<file path="src/rtl/song_sequencer_pkg.sv">
// Shared definitions for the song sequencer: ROM word fields, note/duration widths
// and the sequencer state encoding.
package music_defs;

  localparam int END_BIT  = 15;
  localparam int ADV_BIT  = 14;
  localparam int NOTE_MSB = 11;
  localparam int NOTE_LSB = 6;
  localparam int DUR_MSB  = 5;
  localparam int DUR_LSB  = 0;
  localparam int NOTE_W   = 6;
  localparam int DUR_W    = 6;

  localparam logic [2:0] ST_IDLE       = 3'd0;
  localparam logic [2:0] ST_FETCH      = 3'd1;
  localparam logic [2:0] ST_WAIT_ROM   = 3'd2;
  localparam logic [2:0] ST_ALLOC      = 3'd3;
  localparam logic [2:0] ST_WAIT_BEATS = 3'd4;
  localparam logic [2:0] ST_DONE       = 3'd5;

  typedef enum logic [2:0] {
    S_IDLE       = ST_IDLE,
    S_FETCH      = ST_FETCH,
    S_WAIT_ROM   = ST_WAIT_ROM,
    S_ALLOC      = ST_ALLOC,
    S_WAIT_BEATS = ST_WAIT_BEATS,
    S_DONE       = ST_DONE
  } state_t;

  function automatic logic [NOTE_W-1:0] entry_note(input logic [15:0] word);
    return word[NOTE_MSB:NOTE_LSB];
  endfunction

  function automatic logic [DUR_W-1:0] entry_dur(input logic [15:0] word);
    return word[DUR_MSB:DUR_LSB];
  endfunction

endpackage

</file>
<file path="src/rtl/song_sequencer_voice_picker.sv">
// Combinational priority encoder: grants the lowest-index voice that is not busy.
module voice_picker #(
  parameter int NUM_VOICES = 3
) (
  input  logic [NUM_VOICES-1:0] busy,
  output logic [NUM_VOICES-1:0] grant,
  output logic                  none_free
);

  logic found_s;

  // lowest free voice wins
  always_comb begin
    grant   = '0;
    found_s = 1'b0;
    for (int i = 0; i < NUM_VOICES; i++) begin
      if (!busy[i] && !found_s) begin
        grant[i] = 1'b1;
        found_s  = 1'b1;
      end else begin
        found_s  = found_s;
      end
    end
    none_free = &busy;
  end

endmodule

</file>
<file path="src/rtl/song_sequencer.sv">
// Walks a song in ROM, hands each note to the lowest free voice and paces the
// song by counting beats; supports chords, rests, pause and restart.
module song_sequencer
  import music_defs::*;
#(
  parameter int NUM_VOICES = 3,
  parameter int SONG_BITS  = 2,
  parameter int IDX_BITS   = 5
) (
  input  logic                          clk,
  input  logic                          reset,
  input  logic                          play,
  input  logic                          new_song,
  input  logic [SONG_BITS-1:0]          song_sel,
  input  logic                          beat,
  output logic [SONG_BITS+IDX_BITS-1:0] rom_addr,
  input  logic [15:0]                   rom_data,
  output logic [NOTE_W-1:0]             note_to_load,
  output logic [DUR_W-1:0]              duration_to_load,
  output logic [NUM_VOICES-1:0]         load_new_note,
  input  logic [NUM_VOICES-1:0]         done_with_note,
  output logic [NUM_VOICES-1:0]         voice_busy,
  output logic                          song_done
);

  localparam logic [IDX_BITS-1:0] IDX_MAX = {IDX_BITS{1'b1}};
  localparam logic [IDX_BITS-1:0] IDX_ONE = {{(IDX_BITS-1){1'b0}}, 1'b1};

  state_t                        state_r, state_s;
  logic [SONG_BITS-1:0]          song_r, song_s;
  logic [IDX_BITS-1:0]           index_r, index_s;
  logic [DUR_W-1:0]              cnt_r, cnt_s;
  logic [15:0]                   entry_r, entry_s;
  logic [NOTE_W-1:0]             note_r, note_s;
  logic [DUR_W-1:0]              dur_r, dur_s;
  logic [NUM_VOICES-1:0]         load_r, load_s;
  logic [NUM_VOICES-1:0]         busy_r, busy_s;
  logic                          done_r, done_s;
  logic [SONG_BITS+IDX_BITS-1:0] addr_r, addr_s;
  logic [NUM_VOICES-1:0]         grant_s;
  logic                          none_free_s;
  logic                          do_adv_s, do_inc_s;

  voice_picker #(.NUM_VOICES(NUM_VOICES)) u_picker (
    .busy      (busy_r),
    .grant     (grant_s),
    .none_free (none_free_s)
  );

  // sequencing decisions and next values of every register
  always_comb begin
    state_s  = state_r;
    song_s   = song_r;
    index_s  = index_r;
    cnt_s    = cnt_r;
    entry_s  = entry_r;
    note_s   = note_r;
    dur_s    = dur_r;
    load_s   = '0;
    done_s   = done_r;
    do_adv_s = 1'b0;
    do_inc_s = 1'b0;

    if (new_song) begin
      song_s  = song_sel;
      index_s = '0;
      done_s  = 1'b0;
      state_s = S_FETCH;
    end else if (play) begin
      case (state_r)
        S_FETCH:    state_s = S_WAIT_ROM;
        S_WAIT_ROM: begin
          entry_s = rom_data;
          state_s = S_ALLOC;
        end
        S_ALLOC: begin
          if (entry_r[END_BIT]) begin
            state_s = S_DONE;
            done_s  = 1'b1;
          end else if (entry_note(entry_r) == 6'd0) begin
            do_adv_s = 1'b1;
          end else if (none_free_s) begin
            state_s = S_ALLOC;
          end else begin
            load_s   = grant_s;
            note_s   = entry_note(entry_r);
            dur_s    = entry_dur(entry_r);
            do_adv_s = 1'b1;
          end
        end
        S_WAIT_BEATS: begin
          if (beat) begin
            cnt_s    = cnt_r - 6'd1;
            do_inc_s = (cnt_r <= 6'd1);
          end else begin
            cnt_s = cnt_r;
          end
        end
        default: state_s = state_r;
      endcase

      if (do_adv_s) begin
        if (entry_r[ADV_BIT] && (entry_dur(entry_r) != 6'd0)) begin
          cnt_s   = entry_dur(entry_r);
          state_s = S_WAIT_BEATS;
        end else begin
          do_inc_s = 1'b1;
        end
      end else begin
        do_inc_s = do_inc_s;
      end

      // running off the end of the table finishes the song rather than wrapping
      if (do_inc_s) begin
        if (index_r == IDX_MAX) begin
          state_s = S_DONE;
          done_s  = 1'b1;
        end else begin
          index_s = index_r + IDX_ONE;
          state_s = S_FETCH;
        end
      end else begin
        index_s = index_s;
      end
    end else begin
      state_s = state_r;
    end

    busy_s = (busy_r & ~done_with_note) | load_s;
    addr_s = {song_s, index_s};
  end

  // state and registered outputs
  always_ff @(posedge clk or negedge reset) begin
    if (!reset) begin
      state_r <= S_IDLE;
      song_r  <= '0;
      index_r <= '0;
      cnt_r   <= '0;
      entry_r <= 16'd0;
      note_r  <= '0;
      dur_r   <= '0;
      load_r  <= '0;
      busy_r  <= '0;
      done_r  <= 1'b0;
      addr_r  <= '0;
    end else begin
      state_r <= state_s;
      song_r  <= song_s;
      index_r <= index_s;
      cnt_r   <= cnt_s;
      entry_r <= entry_s;
      note_r  <= note_s;
      dur_r   <= dur_s;
      load_r  <= load_s;
      busy_r  <= busy_s;
      done_r  <= done_s;
      addr_r  <= addr_s;
    end
  end

  assign rom_addr         = addr_r;
  assign note_to_load     = note_r;
  assign duration_to_load = dur_r;
  assign load_new_note    = load_r;
  assign voice_busy       = busy_r;
  assign song_done        = done_r;

endmodule

</file>
<file path="config.mk">
export PLATFORM = asap7
export DESIGN_NAME = song_sequencer
export DESIGN_NICKNAME = d
export VERILOG_FILES = /design/src/rtl/song_sequencer_pkg.sv /design/src/rtl/song_sequencer_voice_picker.sv /design/src/rtl/song_sequencer.sv
export SDC_FILE = /design/constraint.sdc
export NUM_CORES = 1
export LEC_CHECK = 0
export BUFFER_PORTS_ARGS = -buffer_cell BUFx2_ASAP7_75t_R
export CORE_ASPECT_RATIO = 0.9
export CORE_MARGIN = 2
export CORE_UTILIZATION = 51
export CORNER = TC
export CTS_BUF_LIST = BUFx16f_ASAP7_75t_R
export CTS_CLUSTER_DIAMETER = 30
export DETAILED_ROUTE_END_ITERATION = 7
export HOLD_SLACK_MARGIN = 12.0
export PLACE_DENSITY_LB_ADDON = 0.1
export REMOVE_ABC_BUFFERS = 1
export SYNTH_ARGS = -nofsm -noshare
export SYNTH_HDL_FRONTEND = slang
export SYNTH_SLANG_ARGS = --single-unit
</file>
<file path="constraint.sdc">
# times in ps, capacitances in fF
create_clock -name clk -period 280 [get_ports clk]
set_clock_uncertainty 10 [all_clocks]
set_input_delay 28 -clock clk [delete_from_list [all_inputs] [get_ports clk]]
set_output_delay 28 -clock clk [all_outputs]
set_load 5 [all_outputs]
</file>
==> out/metrics.csv <==
metric,value,unit
drtIter0Drc,86,
fin_cells,440,
ir_drop,4.79,mV
drive_gt1_frac,0.421,
rrSetupSlack,8,ps
fin_nets,407,
n_antenna_cell,0,
cp_data_required_time,304,ps
reg2reg_from,cnt_r[5],
cts_num_sinks,49,
grt_max_degree,27,
synth-seq-cells,49,
slew-limit-headroom,0.796,
tightest_slew,65.4,ps
vias,2650,
finalHoldViolations,0,
final_cell_mix,"BUFx2 (71), DFFASRHQNx1 (49), TIEHIx1 (49)",
hold_depth,3,
post_drt_via_cell_ratio,6.02,
synth.area.top_cells,"DFFASRHQNx1 (51%), OA21x2 (10%), NAND2x1 (8.1%)",
cts.path.max_buffers,2,
place_area,44.5,um2
p_leak,37.5,nW
first_pass_iters,2,
nFillCells,381,
boundaryPins,52,
setup_violations,0,
cts_buffers,5,
crit_type,reg2reg,
clk_latency,41,ps
wl,701,um
yosysTopAreaCellShare,0.508,
status,"finished, final reports clean",
wl_per_cell,1.59,um
syn-cell-area,36.5,um2
die_h,12.0,um
yosys_warnings,1,
finalWeightedCongestion,0.566,
final_common_cell,BUFx2,
grt-ovfl-total,0,
dp_cells,407,
hpwl,525,um
fin_area,48.2,um2
min-delay-start,song_sel[0],
rsz0062_at_grt,no,
die_w,12.9,um
pre_cts_slack,2.29,ps
route.detailed.drc,0,
initial_core_util,0.527,
htreeDepth,2,
dieArea,155,um2
ys_seq_area_frac,0.508,
synthCells,240,
final_util,0.695,
port_buffers,49,
finalCriticalPeriod,272,ps
maxSlewViolCount,0,
crit_path_max_fanout,11,
crit_arrival,296,ps
cp-end-kind,register,
fin_crit_sh,0.973,
ys.flop_type,DFFASRHQNx1,
power_density,14000,nW/um2
r2r_end,state_r[2],
reg2reg_depth,6,
hp-class,in2reg,
grt_first_pass_wirelength,1.17,mm
synthArstFlopShare,1.00,
first_global_vias,2452,
synthDistinctLibCells,37,
root_buffer,BUFx16f,
area_growth,31.9,%
power.total,0.675,mW
placementRows,29,
startpoint_type,register,
max_freq,3670,MHz
whs_endpoint,rom_addr[5],
postSynthAreaPerCell,0.152,um2
detail-route-antenna-nets,0,
max-cap-violations,0,
cts_tree,built,
yosysTopAreaCell,DFFASRHQNx1,
grt_usage,0.0556,
core-area,69.3,um2
setup_slack,7.61,ps
clk_pin_slew_worst_paths,12,ps
-- flip-flops by register name, indices dropped and copies added (netlist names) --
register / flops
load_new_note: 3
voice_busy: 3
entry_r: 14
cnt_r: 6
rom_addr: 7
song_done: 1
duration_to_load: 6
note_to_load: 6
state_r: 3
-- power breakdown --
part / internal (mW) / switching (mW) / total [mW] / leakage (nW)
sequential: 0.231 / 0.0247 / 0.256 / 8.30
combinational: 0.103 / 0.111 / 0.214 / 26.5
clock: 0.126 / 0.0785 / 0.205 / 2.71
-- critical path, cell delays in order, from the launching register on --
cell and delay, ps:
DFFASRHQNx1 61, AND5x2 44, AND4x1 33, AO31x2 44, BUFx3 27, NAND2x1 8
OA211x2 35
-- per-layer routing --
| metal | track usage | share of wire | routed length [um] | vias to the layer above |
|---|---|---|---|---|
| M1 | - | - | - | 1036 |
| M4 | 0.0239 | 0.093 | 65 | 30 |
| M3 | 0.108 | 0.49 | 343 | 137 |
| M7 | 0 | 0 | 0 | - |
| M5 | 0.0152 | 0.034 | 24 | 0 |
| M6 | 0 | 0 | 0 | 0 |
| M2 | 0.125 | 0.38 | 267 | 1447 |
-- kinds of logic (layout without fill, tap and decap cells) --
logic type | after synthesis | count (layout) | synth area share
buffers and inverters | 50 | 144 | 0.0890
AND/OR/NAND/NOR | 72 | 72 | 0.195
AO/OA/AOI/OAI | 68 | 68 | 0.206
other | 1 | 49 | 0.00120
flip-flops | 49 | 49 | 0.508
-- worst max-delay path by stage --
stage | startpoint | endpoint | slack (ps) | cells past startpoint
floorplan | state_r[0] | duration_to_load[0] | -56 | 4
global placement | state_r[0] | rom_addr[4] | 5 | 5
detailed placement | state_r[0] | rom_addr[4] | 2 | 5
CTS | state_r[0] | rom_addr[4] | 1 | 5
global route | state_r[0] | duration_to_load[1] | 0.7 | 5
finish | cnt_r[5] | state_r[2] | 8 | 6
-- cell usage after synthesis, drive strengths merged (2+ instances only) --
| master | n |
|---|---|
| OR3 | 2 |
| OR4 | 2 |
| BUF | 11 |
| AND2 | 9 |
| AO21 | 15 |
| INV | 39 |
| AOI211 | 3 |
| NAND3 | 3 |
| OAI22 | 4 |
| AO32 | 3 |
| AND4 | 8 |
| NAND2 | 35 |
| OA21 | 36 |
| OA211 | 2 |
| AND3 | 7 |
| AND5 | 4 |
| DFFASRHQN | 49 |
-- repair_timing --
action                                  in CTS  in global routing
endpoints found under the hold margin       44                  0
endpoints found under the setup margin       0                 14
hold buffers                                22                  0
gates resized for setup                      0                  1
setup buffers                                0                  3
-- area by class of cell --
type | instances | area, um2 | area share
timing repair buffer | 97 | 7.57 | 0.157
inverter | 39 | 1.76 | 0.0366
clock inverter | 3 | 0.175 | 0.00363
multi-input combinational | 140 | 14.7 | 0.305
clock buffer | 5 | 1.60 | 0.0333
sequential | 49 | 18.6 | 0.385
tie | 49 | 2.14 | 0.0445
tap | 58 | 1.69 | 0.0351
-- through the flow --
step	TNS [ps]	hold slack [ps]
after floorplan	-937	-3.16
after global placement	0	38.4
after detailed placement	0	38.7
after CTS	0	14.2
after global routing	0	13.9
final	0	14.4
Note: power is estimated with default switching activity, not from simulation.
